### src/rtl/mac_pkg.sv
// Shared definitions for the MAC controller: state encoding, counter limits and
// the Moore output decode used by mac_ctrl_fsm.
package mac_pkg;

  localparam int CNT_W       = 4;
  localparam int N_TERMS_DEF = 8;
  localparam int WDOG_W      = 7;
  localparam int TIMEOUT_DEF = 64;

  localparam logic [CNT_W-1:0] COUNT_MAX = 4'd15;

  localparam logic [2:0] S_IDLE  = 3'd0;
  localparam logic [2:0] S_CLEAR = 3'd1;
  localparam logic [2:0] S_LOAD  = 3'd2;
  localparam logic [2:0] S_MUL   = 3'd3;
  localparam logic [2:0] S_ACC   = 3'd4;
  localparam logic [2:0] S_CHECK = 3'd5;
  localparam logic [2:0] S_OUT   = 3'd6;
  localparam logic [2:0] S_DONE  = 3'd7;

  typedef enum logic [2:0] {
    ST_IDLE  = S_IDLE,
    ST_CLEAR = S_CLEAR,
    ST_LOAD  = S_LOAD,
    ST_MUL   = S_MUL,
    ST_ACC   = S_ACC,
    ST_CHECK = S_CHECK,
    ST_OUT   = S_OUT,
    ST_DONE  = S_DONE
  } state_e;

  typedef struct packed {
    logic in_ready;
    logic ld_m;
    logic ld_acc;
    logic ld_out;
    logic count_enb;
    logic count_reset;
    logic acc_clr;
    logic busy;
    logic done;
  } ctrl_out_t;

  // Output pattern of the state being entered; only one strobe group per state.
  function automatic ctrl_out_t decode_moore(input state_e st);
    ctrl_out_t o;
    o = '0;
    case (st)
      ST_CLEAR: begin
        o.count_reset = 1'b1;
        o.acc_clr     = 1'b1;
      end
      ST_LOAD:  o.in_ready = 1'b1;
      ST_MUL:   o.ld_m = 1'b1;
      ST_ACC: begin
        o.ld_acc    = 1'b1;
        o.count_enb = 1'b1;
      end
      ST_OUT:   o.ld_out = 1'b1;
      ST_DONE:  o.done = 1'b1;
      default:  o = '0;
    endcase
    o.busy = (st != ST_IDLE);
    return o;
  endfunction

endpackage

### src/rtl/mac_ctrl_watchdog.sv
// LOAD-state stall counter with terminal compare; only built when
// MAC_CTRL_TIMEOUT_EN is defined.
`ifdef MAC_CTRL_TIMEOUT_EN
module mac_ctrl_watchdog
  import mac_pkg::*;
#(
  parameter int TIMEOUT_CYC = TIMEOUT_DEF
) (
  input  logic clk,
  input  logic rst_n,
  input  logic in_load,
  input  logic in_valid,
  output logic expire
);

  localparam logic [WDOG_W-1:0] LIMIT = WDOG_W'(TIMEOUT_CYC - 1);

  logic [WDOG_W-1:0] stall_cnt_r;
  logic              stall_s;

  assign stall_s = in_load & ~in_valid;

  // Counts consecutive stalled LOAD cycles; any accepted pair or leaving LOAD restarts it.
  always_ff @(posedge clk or negedge rst_n) begin
    if (!rst_n) begin
      stall_cnt_r <= {WDOG_W{1'b0}};
    end else if (!stall_s) begin
      stall_cnt_r <= {WDOG_W{1'b0}};
    end else begin
      stall_cnt_r <= stall_cnt_r + 7'd1;
    end
  end

  // Fires during the TIMEOUT_CYC-th stalled cycle so the FSM leaves on that edge.
  assign expire = stall_s & (stall_cnt_r == LIMIT);

endmodule
`endif

### src/rtl/mac_ctrl_fsm.sv
// Control FSM sequencing the MAC datapath strobes for one N_TERMS job.
// Optional LOAD stall timeout enabled with MAC_CTRL_TIMEOUT_EN.
module mac_ctrl_fsm
  import mac_pkg::*;
#(
  parameter int N_TERMS = N_TERMS_DEF
`ifdef MAC_CTRL_TIMEOUT_EN
  ,
  parameter int TIMEOUT_CYC = TIMEOUT_DEF
`endif
) (
  input  logic             clk_out,
  input  logic             rst,
  input  logic             start,
  input  logic             in_valid,
  output logic             in_ready,
  input  logic             CMP,
  input  logic [CNT_W-1:0] count_out,
  output logic             ld_a,
  output logic             ld_b,
  output logic             ld_m,
  output logic             ld_acc,
  output logic             ld_out,
  output logic             count_enb,
  output logic             count_reset,
  output logic             acc_clr,
  output logic             busy,
  output logic             done,
  output logic             err
);

  if (N_TERMS < 1 || N_TERMS > int'(COUNT_MAX)) begin : g_bad_n_terms
    $error("mac_ctrl_fsm: N_TERMS out of range 1..15");
  end

  state_e    state_r;
  state_e    next_state_s;
  ctrl_out_t out_r;
  logic      err_r;
  logic      abort_s;
  logic      stall_expire_s;

`ifdef MAC_CTRL_TIMEOUT_EN
  mac_ctrl_watchdog #(
    .TIMEOUT_CYC(TIMEOUT_CYC)
  ) u_watchdog (
    .clk     (clk_out),
    .rst_n   (rst),
    .in_load (state_r == ST_LOAD),
    .in_valid(in_valid),
    .expire  (stall_expire_s)
  );
`else
  assign stall_expire_s = 1'b0;
`endif

  // Next-state decode; abort_s flags the error exits that skip ld_out.
  always_comb begin
    next_state_s = state_r;
    abort_s      = 1'b0;
    case (state_r)
      ST_IDLE: begin
        if (start) begin
          next_state_s = ST_CLEAR;
        end else begin
          next_state_s = ST_IDLE;
        end
      end
      ST_CLEAR: next_state_s = ST_LOAD;
      ST_LOAD: begin
        if (in_valid) begin
          next_state_s = ST_MUL;
        end else if (stall_expire_s) begin
          next_state_s = ST_IDLE;
          abort_s      = 1'b1;
        end else begin
          next_state_s = ST_LOAD;
        end
      end
      ST_MUL: next_state_s = ST_ACC;
      ST_ACC: next_state_s = ST_CHECK;
      ST_CHECK: begin
        // A counter at its ceiling without CMP means the threshold never matched.
        if (CMP) begin
          next_state_s = ST_OUT;
        end else if (count_out == COUNT_MAX) begin
          next_state_s = ST_IDLE;
          abort_s      = 1'b1;
        end else begin
          next_state_s = ST_LOAD;
        end
      end
      ST_OUT:  next_state_s = ST_DONE;
      ST_DONE: next_state_s = ST_IDLE;
      default: next_state_s = ST_IDLE;
    endcase
  end

  // State register with outputs registered from the state being entered.
  always_ff @(posedge clk_out or negedge rst) begin
    if (!rst) begin
      state_r <= ST_IDLE;
      out_r   <= '0;
      err_r   <= 1'b0;
    end else begin
      state_r <= next_state_s;
      out_r   <= decode_moore(next_state_s);
      err_r   <= abort_s;
    end
  end

  assign in_ready    = out_r.in_ready;
  assign ld_a        = out_r.in_ready & in_valid;
  assign ld_b        = out_r.in_ready & in_valid;
  assign ld_m        = out_r.ld_m;
  assign ld_acc      = out_r.ld_acc;
  assign ld_out      = out_r.ld_out;
  assign count_enb   = out_r.count_enb;
  assign count_reset = out_r.count_reset;
  assign acc_clr     = out_r.acc_clr;
  assign busy        = out_r.busy;
  assign done        = out_r.done;
  assign err         = err_r;

endmodule
### config.mk
export PLATFORM = asap7
export DESIGN_NAME = mac_ctrl_fsm
export DESIGN_NICKNAME = d
export VERILOG_FILES = /design/src/rtl/mac_pkg.sv /design/src/rtl/mac_ctrl_watchdog.sv /design/src/rtl/mac_ctrl_fsm.sv
export SDC_FILE = /design/constraint.sdc
export NUM_CORES = 1
export LEC_CHECK = 0
export BUFFER_PORTS_ARGS = -buffer_cell BUFx4_ASAP7_75t_R
export CORE_AREA = 1.2 1.2 5.3 5.5
export CORNER = BC
export CTS_BUF_LIST = BUFx8_ASAP7_75t_R
export CTS_CLUSTER_DIAMETER = 25
export CTS_CLUSTER_SIZE = 40
export DETAILED_ROUTE_END_ITERATION = 8
export DIE_AREA = 0 0 6.5 6.7
export PLACE_DENSITY_LB_ADDON = 0.08
export SYNTH_ARGS = -nofsm -noshare
export SYNTH_HDL_FRONTEND = slang
export SYNTH_HIERARCHICAL = 1
export SYNTH_MINIMUM_KEEP_SIZE = 0
export SYNTH_SLANG_ARGS = --single-unit
### constraint.sdc
# times in ps, capacitances in fF
create_clock -name clk_out -period 400 [get_ports clk_out]
set_clock_uncertainty 10 [all_clocks]
set_input_delay 0 -clock clk_out [delete_from_list [all_inputs] [get_ports clk_out]]
set_output_delay 0 -clock clk_out [all_outputs]
set_load 0.5 [all_outputs]
==> out/qor.csv, run 1 <==
stage,metric,value,unit
setup_path,path_class,reg2reg,
setup_path,critPathMaxFanout,7,
global_route,grt_max_degree,12,
sta,slew_headroom,85.0,%
sta,slew_violations,0,
floorplanning,die_width,6.50,um
setup_path,crit_required,419,ps
route,first_pass_iters,3,
floorplanning,die_h,6.70,um
floorplanning,pin_count,21,
clock_network,cts_max_level,1,
global_route,grt_pass1_vias,569,
floorplanning,num_rows,15,
floorplanning,die_area,43.6,um2
sta,final.setup.tns,0,ps
clock_network,clock_latency,32,ps
floorplanning,core_area,16.4,um2
run,maxCapViolations,0,
layout,fin_nets,105,
route,dr.first_iter.drc_count,2,
sta,setup_viol,0,
power_and_ir_drop,p_leak,6.16,nW
layout,seq_area,4.17,um2
setup_path,end_kind,flip-flop,
sta,rsz0062_at_grt,false,
logic_synthesis,syn_area_per_cell,0.145,um2
placement,place_congestion,0.458,
clock_network,cts_tree,done,
status,status,"finished, final reports clean",
route,vias,544,
logic_synthesis,ys_seq_area_share,57.4,%
global_route,grt_overflow_total,0,
route,wl_per_cell,1.03,um
sta,period_minus_slack,164,ps
clock_network,cts-buffers-inserted,3,
route,vias_per_cell,4.35,
global_route,grt_pass1_wl,233,um
route,ant_nets,0,
logic_synthesis,yosysUniqueCellTypes,19,
global_route,grtUsageTotal,4.52,%
power_and_ir_drop,power_density,17700,mW/mm2
logic_synthesis,synth-seq-cells,11,
placement,dp_hpwl,98.7,um
layout,area_delta_synth_final,65.1,%
logic_synthesis,synth_area,7.26,um2
floorplanning,initial_core_util,44.3,%
min_path,min_path_type,in2reg,
clock_network,clk_path_buf_depth,2,
clock_network,clkSinkCount,11,
layout,nFillCells,90,
placement,dpl.cell_count,107,
layout,multiInputGateArea,2.23,um2
setup_path,crit_path_start_kind,flip-flop,
sta,timing.final.crit_share,40.9,%
logic_synthesis,ys_warn_count,32,
route,drc_errors,0,
route,finalWirelength,129,um
layout,finalNonFillerCells,125,
sta,fmax,6110,MHz
clock_network,clk_pin_slew,9,ps
layout,drive_gt1_share,52.6,%
setup_path,cp.arrival,183,ps
sta,hold_viol,0,
power_and_ir_drop,vdd_ir_drop_max,3510,uV
placement,io_buffers,20,
logic_synthesis,synthCells,50,
layout,diodes,0,
clock_network,postCtsSetupBuffers,0,
sta,worst_pin_slew,48.0,ps
clock_network,clockRootBuffer,BUFx8,
==> per-stage QoR <==
stage / hold WS (ps) / cell area, um2 / total power [W] / setup WS, ps / utilization [%]
3_5_place_dp: -0.813 / 10.4 / 0.000160 / 238 / 63.4
4_1_cts: 1.94 / 12.0 / 0.000213 / 237 / 73.1
5_1_grt: 4.41 / 12.0 / 0.000221 / 233 / 73.1
6_report: 2.56 / 12.0 / 0.000212 / 236 / 73.1
2_1_floorplan: -26.9 / 7.70 / 0.000133 / 243 / -
3_3_place_gp: -0.702 / 10.4 / 0.000160 / 239 / 63.4
==> worst paths after layout <==
check | cells after the start | from | slack, ps | to
worst max-delay path | 4 | state_r[1] | 236 | busy
worst min-delay path | 4 | count_out[0] | 3 | err
worst max register to register | 4 | state_r[1] | 236 | busy
worst min register to register | 1 | state_r[2] | 46 | count_enb
max in group asynchronous | 5 | rst | 360 | err
min in group asynchronous | 5 | rst | 10 | acc_clr
==> cell families after synthesis <==
kind of cell           synth area share [%]
AOI/OAI and AO/OA                      6.83
and+or+nand+nor                        23.9
other                                 0.602
DFF                                    57.4
buffers and inverters                  11.2
==> power by group <==
group / total [W] / internal [W] / switching (W)
clock: 0.0000491 / 0.0000344 / 0.0000147
sequential: 0.0000691 / 0.0000551 / 0.0000140
combinational: 0.0000939 / 0.0000578 / 0.0000362
==> critical path: stages (launching register included) <==
cell         delay [ps]
DFFASRHQNx1          58
INVx2                17
OA211x2              30
OR3x1                26
OR2x6                20
==> repair_timing <==
item | in CTS | in global routing
hold endpoints to repair | 17 | 0
hold buffers | 14 | 0
resized for setup | 0 | 0
==> cells in the mapped netlist <==
master / instances / area [um2]
DFFASRHQNx1: 11 / 4.17
INVx1: 9 / 0.394
AND2x2: 4 / 0.350
AND3x1: 4 / 0.350
BUFx2: 3 / 0.219
AO21x1: 2 / 0.175
INVx2: 2 / 0.117
NAND2x1: 2 / 0.175
NOR2x1: 2 / 0.175
OA21x2: 2 / 0.204
AND4x1: 1 / 0.102
AND4x2: 1 / 0.117
AND5x1: 1 / 0.117
INVx4: 1 / 0.0875
OA211x2: 1 / 0.117
OR2x2: 1 / 0.0875
OR2x6: 1 / 0.175
OR3x1: 1 / 0.0875
TIEHIx1: 1 / 0.0437
==> flip-flops by register name (all words and copies together), names as in the netlist <==
signal	flops
ld_out	1
count_enb	1
ld_m	1
acc_clr	1
err	1
busy	1
done	1
state_r	3
in_ready	1
==> layout by cell type, fill, tap and decap left out <==
cell         netlist  routed
AND4x2             1       1
BUFx2              3      14
AND4x1             1       1
AND3x1             4       4
AND5x1             1       1
TIEHIx1            1      11
INVx4              1       1
DFFASRHQNx1       11      11
AO21x1             2       2
BUFx4              0      20
OR2x6              1       1
OA211x2            1       1
OA21x2             2       2
BUFx8              0       3
OR2x2              1       1
INVx2              2       2
AND2x2             4       4
INVx1              9      10
NOR2x1             2       2
NAND2x1            2       2
OR3x1              1       1
==> metal layers <==
metal  vias to the layer above  track usage (%)  wire length, um
M4                           6             2.52               14
M3                          32             8.77               60
M7                           -                0                0
M5                           0             3.40                6
M2                         276             7.81               47
M6                           0                0                0
M1                         230                -                -
==> cell type report <==
type,instances,area share (%)
Timing Repair Buffer,34,25.5
Tie cell,11,4.01
Sequential cell,11,34.8
Tap cell,30,7.30
Multi-Input combinational cell,23,18.6
Inverter,12,4.99
Clock inverter,1,0.365
Clock buffer,3,4.38
No activity file was read; power rests on OpenSTA's default activity.
==> run 2, diff against run 1 <==
==> constraint.sdc (replaced) <==
# times in ps, capacitances in fF
create_clock -name clk_out -period 153 [get_ports clk_out]
set_clock_uncertainty 10 [all_clocks]
set_input_delay 0 -clock clk_out [delete_from_list [all_inputs] [get_ports clk_out]]
set_output_delay 0 -clock clk_out [all_outputs]
set_load 0.5 [all_outputs]
==> run 2 against run 1 <==
Maximum frequency is 8.0% higher. Total power grew to 2.9 times the previous value. Flip-flop and latch count stayed put. Register-to-register slack worse by 230 ps. Hold slack worse by 1.8 ps. Via count is 8.6% higher. Global-route usage is 0.38 points higher. Wire length is 16% higher. Count of clock-buffer cells in the layout stayed put. First-iteration DRC count is 50% lower. Cell area is 4.5% higher.
==> out/qor.csv, run 2 (synthesis results as in run 1) <==
stage,metric,value,unit,change
layout,diodes,0,,unchanged
clock_network,clock_latency,32,ps,about the same
floorplanning,pin_count,21,,unchanged
power_and_ir_drop,combPwrFrac,50.6,%,+6.3 points
clock_network,clk_path_buf_depth,2,,unchanged
power_and_ir_drop,power,0.000607,W,+190%
clock_network,clk_pin_slew,9,ps,about the same
route,wl_per_cell,1.15,um,+11%
global_route,grt_max_degree,12,,unchanged
sta,rsz0062_at_grt,true,,
placement,place_congestion,0.463,,+1.1%
setup_path,critPathMaxFanout,5,,-2
route,ant_nets,0,,unchanged
route,first_pass_iters,2,,-1
setup_path,path_class,reg2reg,,
power_and_ir_drop,swShare,30.1,%,-0.45 points
floorplanning,die_h,6.70,um,unchanged
sta,slew_violations,0,,unchanged
route,m3WireLength,76,um,+27%
clock_network,cts-buffers-inserted,3,,unchanged
layout,fin_util,76.4,%,+3.3 points
layout,nFillCells,84,,-6.7%
sta,fmax,6600,MHz,+8.0%
sta,worst_pin_slew,36.4,ps,-11.6 ps
setup_path,end_kind,flip-flop,,
clock_network,clockRootBuffer,BUFx8,,
setup_path,crit_path_start_kind,flip-flop,,
clock_network,cts_resized,0,,unchanged
setup_path,cp.arrival,170,ps,-12 ps
min_path,min_path_type,in2reg,,
floorplanning,die_area,43.6,um2,unchanged
layout,layout_common_cells,"BUFx4 (20), BUFx2 (13), DFFASRHQNx1 (11), TIEHIx1 (11), INVx1 (10)",,
setup_path,crit_chain,"NOR2x1, AND5x1, OA21x2, INVx4, OR2x6",,
placement,io_buffers,20,,unchanged
setup_path,cp_slowest_cell,DFFASRHQNx1,,
global_route,grt_overflow_total,0,,unchanged
status,status,"finished, final reports clean",,
placement,placed_area,10.8,um2,+4.2%
sta,final.setup.tns,0,ps,unchanged
power_and_ir_drop,power_density,48500,mW/mm2,+170%
layout,top_register,state_r,,
setup_path,crit_required,172,ps,-247 ps
sta,slew_headroom,88.6,%,+3.6 points
sta,period_minus_slack,152,ps,-12.2 ps
layout,area_delta_synth_final,72.5,%,
sta,setup_viol,0,,unchanged
sta,hold_viol,0,,unchanged
run,maxCapViolations,0,,unchanged
route,wl_m2,46,um,-2.1%
clock_network,cts_tree,done,,
clock_network,cts_max_level,1,,unchanged
power_and_ir_drop,p_leak,6.61,nW,+7.2%
setup_path,cp_slowest_stage_delay,52,ps,-5 ps
setup_path,rrSetupSlack,1,ps,-235 ps
layout,drive_gt1_share,55.4,%,+2.8 points
global_route,grtUsageTotal,4.90,%,+0.38 points
power_and_ir_drop,sequentialPowerShare,28.3,%,-4.3 points
route,vias_per_cell,4.51,,+3.7%
route,vias,591,,+8.6%
route,dr_wl_m4,22,um,+57%
placement,dp_hpwl,111,um,+12%
power_and_ir_drop,clkPwrFrac,21.1,%,-2.0 points
route,finalWirelength,150,um,+16%
sta,fin_hold_ws,0.760,ps,-1.80 ps
route,dr.first_iter.drc_count,1,,-1
floorplanning,num_rows,15,,unchanged
sta,timing.final.crit_share,99.0,%,+58 points
floorplanning,initial_core_util,44.3,%,unchanged
global_route,grt_pass1_wl,259,um,+11%
layout,mostFrequentLayoutCell,BUFx4,,
clock_network,clkSinkCount,11,,unchanged
layout,seq_area,4.17,um2,unchanged
layout,fin_nets,111,,+5.7%
layout,fin_area,12.5,um2,+4.5%
power_and_ir_drop,p_sw,0.000183,W,+180%
power_and_ir_drop,internal-power,0.000424,W,+190%
layout,largest_register_ffs,3,,unchanged
layout,multiInputGateArea,2.23,um2,unchanged
floorplanning,die_width,6.50,um,unchanged
route,drc_errors,0,,unchanged
floorplanning,core_area,16.4,um2,unchanged
power_and_ir_drop,vdd_ir_drop_max,10600,uV,+200%
global_route,grt_pass1_vias,583,,+2.5%
run 2: final timing paths:
path / start / endpoint / cells past startpoint
setup / recovery: state_r[2] / busy / 5
hold / removal: in_valid / ld_m / 4
setup reg to reg: state_r[2] / busy / 5
hold reg to reg: state_r[2] / ld_m / 1
max in group asynchronous: rst / in_ready / 5
min in group asynchronous: rst / state_r[0] / 5
run 2: worst max-delay path: cells and delay by family, from the launching register on:
kind | cells | cell delay [ps]
simple gates | 3 | 57
flops | 1 | 52
compound gates | 1 | 23
buf+inv | 1 | 6
run 2: power by group through the flow:
stage	Combinational, W	Clock [W]	Sequential (W)
6_report	0.000307	0.000128	0.000172
3_5_place_dp	0.000281	0	0.000175
2_1_floorplan	0.000169	0	0.000178
4_1_cts	0.000307	0.000128	0.000171
3_3_place_gp	0.000279	0	0.000175
5_1_grt	0.000322	0.000133	0.000174
run 2: through the flow:
step | cells | setup WS (ps)
after global placement | 112 | 0.143
after CTS | 131 | 0.603
after detailed placement | 112 | -0.872
after global routing | 131 | -2.42
after floorplan | 60 | -3.47
final | 131 | 1.50
run 2: repair_timing:
item	CTS	global route
setup endpoints to repair	1	2
setup buffers	2	0
gates cloned	0	0
endpoints found under the hold margin	16	0
pin swaps	0	3
hold buffers	13	0
run 2: area by class of cell:
type	instances	area share, %
flip-flops and latches	11	33.3
repair buffers	40	28.8
multi-input cells	23	17.8
well taps	30	6.98
inverters	12	4.77
clock buffers	3	4.19
tie cells	11	3.84
clock inverters	1	0.349
run 2: per-layer routing:
layer  vias up  GRT usage, %  part of all wire, %
M1         242             -                    -
M6           0             0                    0
M4           6          2.52                   15
M2         299          8.18                   31
M3          44          10.9                   51
M7           -             0                    0
M5           0          2.37                  3.3
==> run 3, diff against run 2 <==
--- a/config.mk
+++ b/config.mk
@@ -6,13 +6,13 @@
 export NUM_CORES = 1
 export LEC_CHECK = 0
 export BUFFER_PORTS_ARGS = -buffer_cell BUFx4_ASAP7_75t_R
-export CORE_AREA = 1.2 1.2 5.3 5.5
+export CORE_MARGIN = 1.2
+export CORE_UTILIZATION = 45
 export CORNER = BC
 export CTS_BUF_LIST = BUFx8_ASAP7_75t_R
 export CTS_CLUSTER_DIAMETER = 25
 export CTS_CLUSTER_SIZE = 40
 export DETAILED_ROUTE_END_ITERATION = 8
-export DIE_AREA = 0 0 6.5 6.7
 export PLACE_DENSITY_LB_ADDON = 0.08
 export SYNTH_ARGS = -nofsm -noshare
 export SYNTH_HDL_FRONTEND = slang
==> constraint.sdc (replaced) <==
# times in ps, capacitances in fF
create_clock -name clk_out -period 175 [get_ports clk_out]
set_clock_uncertainty 10 [all_clocks]
set_input_delay 0 -clock clk_out [delete_from_list [all_inputs] [get_ports clk_out]]
set_output_delay 0 -clock clk_out [all_outputs]
set_load 0.5 [all_outputs]
==> run 3 against run 2 <==
Wire length decreased by 8.0%. First-iteration DRC count increased to 6.0 times the previous value. Count of clock-buffer cells in the layout unchanged. Flip-flop and latch count unchanged. Global-route usage decreased by 0.26 points. Die area decreased by 5.5%. Register-to-register slack improved by 13 ps. Sequential share of layout area increased by 1.4 points. Critical path type unchanged. Largest power group unchanged.
==> out/qor.csv, run 3 (synthesis results as in run 1) <==
stage,metric,value,unit,change
setup_path,rrSetupSlack,14,ps,+13 ps
sta,period_minus_slack,161,ps,+9.02 ps
clock_network,cts_resized,0,,unchanged
placement,io_buffers,20,,unchanged
sta,rsz0062_at_grt,false,,
power_and_ir_drop,internal-power,0.000342,W,-19%
clock_network,cts-buffers-inserted,3,,unchanged
setup_path,r2r_cells,6,,+1
setup_path,r2r-start,state_r[1],,
min_path,min_from,count_out[0],,
run,maxCapViolations,0,,unchanged
min_path,whs_path_depth,4,,unchanged
sta,fmax,6230,MHz,-5.6%
route,wl_m2,48,um,+4.3%
power_and_ir_drop,p_sw,0.000152,W,-17%
layout,drive_gt1_share,53.1,%,-2.3 points
sta,worst_pin_slew,50.9,ps,+14.5 ps
clock_network,cts_max_level,1,,unchanged
layout,diodes,0,,unchanged
clock_network,cts_tree,done,,
route,m3WireLength,68,um,-11%
route,finalWirelength,138,um,-8.0%
sta,timing.final.crit_share,91.7,%,-7.3 points
setup_path,path_class,reg2reg,,
clock_network,postCtsSetupBuffers,0,,-2
power_and_ir_drop,sequentialPowerShare,32.2,%,+3.9 points
setup_path,crit_required,183,ps,+12 ps
status,status,"finished, final reports clean",,
global_route,grt_pass1_wl,243,um,-6.2%
floorplanning,die_width,6.42,um,-1.3%
power_and_ir_drop,combPwrFrac,45.2,%,-5.4 points
layout,fin_area,12.0,um2,-4.1%
layout,fin_nets,106,,-4.5%
route,first_pass_iters,3,,+1
power_and_ir_drop,clkPwrFrac,22.6,%,+1.5 points
setup_path,cp.arrival,169,ps,about the same
placement,dp_hpwl,111,um,about the same
global_route,grt_max_degree,12,,unchanged
layout,largest_register_ffs,3,,unchanged
floorplanning,num_rows,14,,-1
power_and_ir_drop,p_leak,6.23,nW,-5.8%
route,top_layer_used,M5,,
clock_network,clk_path_buf_depth,2,,unchanged
clock_network,clkSinkCount,11,,unchanged
floorplanning,core_area,14.9,um2,-9.2%
layout,fin_util,80.6,%,+4.3 points
sta,setup_viol,0,,unchanged
global_route,grtUsageTotal,4.64,%,-0.26 points
power_and_ir_drop,swShare,30.7,%,+0.61 points
route,vias_per_cell,4.38,,-2.9%
floorplanning,pin_count,21,,unchanged
sta,slew_violations,0,,unchanged
setup_path,end_kind,flip-flop,,
layout,top_register,state_r,,
route,wl_per_cell,1.11,um,-2.8%
global_route,grt_pass1_vias,539,,-7.5%
placement,place_congestion,0.482,,+4.1%
layout,mostFrequentLayoutCell,BUFx4,,
power_and_ir_drop,vdd_ir_drop_max,12400,uV,+17%
setup_path,r2r_end,busy,,
floorplanning,die_area,41.2,um2,-5.5%
placement,placed_area,10.4,um2,-3.8%
route,ant_nets,0,,unchanged
sta,final.setup.tns,0,ps,unchanged
clock_network,clk_pin_slew,9,ps,about the same
floorplanning,die_h,6.42,um,-4.2%
floorplanning,initial_core_util,48.7,%,+4.5 points
route,vias,543,,-8.1%
route,drc_errors,0,,unchanged
sta,hold_viol,0,,unchanged
power_and_ir_drop,power_density,41100,mW/mm2,-15%
route,dr_wl_m4,14,um,-36%
clock_network,clock_latency,32,ps,about the same
setup_path,critPathMaxFanout,7,,+2
global_route,grt_overflow_total,0,,unchanged
layout,area_delta_synth_final,65.5,%,
min_path,min_path_type,in2reg,,
clock_network,clockRootBuffer,BUFx8,,
setup_path,crit_path_start_kind,flip-flop,,
sta,slew_headroom,84.1,%,-4.5 points
layout,layout_common_cells,"BUFx4 (20), BUFx2 (14), DFFASRHQNx1 (11), TIEHIx1 (11), INVx1 (10)",,
route,dr.first_iter.drc_count,6,,+5
min_path,whs_endpoint,err,,
## run 3: changes by cell type in the layout (fill, tap and decap cells not counted)
cell	previous run	this run
BUFx2	13	14
BUFx3	7	1
## run 3: layout make-up
cell class	instances	area (um2)
Sequential cell	11	4.17
Tie cell	11	0.481
Clock inverter	1	0.0437
Timing Repair Buffer	35	3.15
Clock buffer	3	0.525
Fill cell	73	2.89
Multi-Input combinational cell	23	2.23
Tap cell	28	0.816
Inverter	12	0.598
## run 3: worst max-delay path, cell delays in order, from the launching register on
cell and delay, ps:
DFFASRHQNx1 60, INVx2 13, BUFx3 17, NAND2x1 7, OA21x2 18, INVx4 6, OR2x6 14
## run 3: timing repair
action                                  in CTS  in global routing
endpoints found under the hold margin       16                  0
hold buffers                                14                  0
endpoints found under the setup margin       0                  0
## run 3: how the worst max path moves through the flow
stage               startpoint   end  depth (start not counted)
floorplan           state_r[1]  busy                          4
detailed placement  state_r[0]  busy                          4
global route        state_r[1]  busy                          6
global placement    state_r[0]  busy                          4
finish              state_r[1]  busy                          6
CTS                 state_r[1]  busy                          6
## run 3: power groups by stage
stage               clock network, W  registers (W)  logic [W]
global placement                   0       0.000159   0.000213
finish                      0.000112       0.000159   0.000223
global route                0.000116       0.000162   0.000235
floorplan                          0       0.000156   0.000148
detailed placement                 0       0.000160   0.000215
CTS                         0.000113       0.000159   0.000224
## run 3: stage by stage
stage / setup slack [ps] / total power, W / hold WS, ps / instances
6_report: 14.5 / 0.000494 / 2.83 / 124
5_1_grt: 9.66 / 0.000513 / 3.46 / 124
4_1_cts: 15.5 / 0.000496 / 2.73 / 124
3_5_place_dp: 16.2 / 0.000375 / -0.806 / 106
3_3_place_gp: 17.3 / 0.000372 / -0.572 / 106
2_1_floorplan: 18.1 / 0.000304 / -26.9 / 60
## run 3: routing by layer
| layer | up-vias | global-route usage (%) |
|---|---|---|
| M1 | 232 | - |
| M2 | 276 | 9.12 |
| M3 | 28 | 9.19 |
| M4 | 7 | 2.32 |
| M5 | 0 | 2.18 |
| M6 | 0 | 0 |
| M7 | - | 0 |
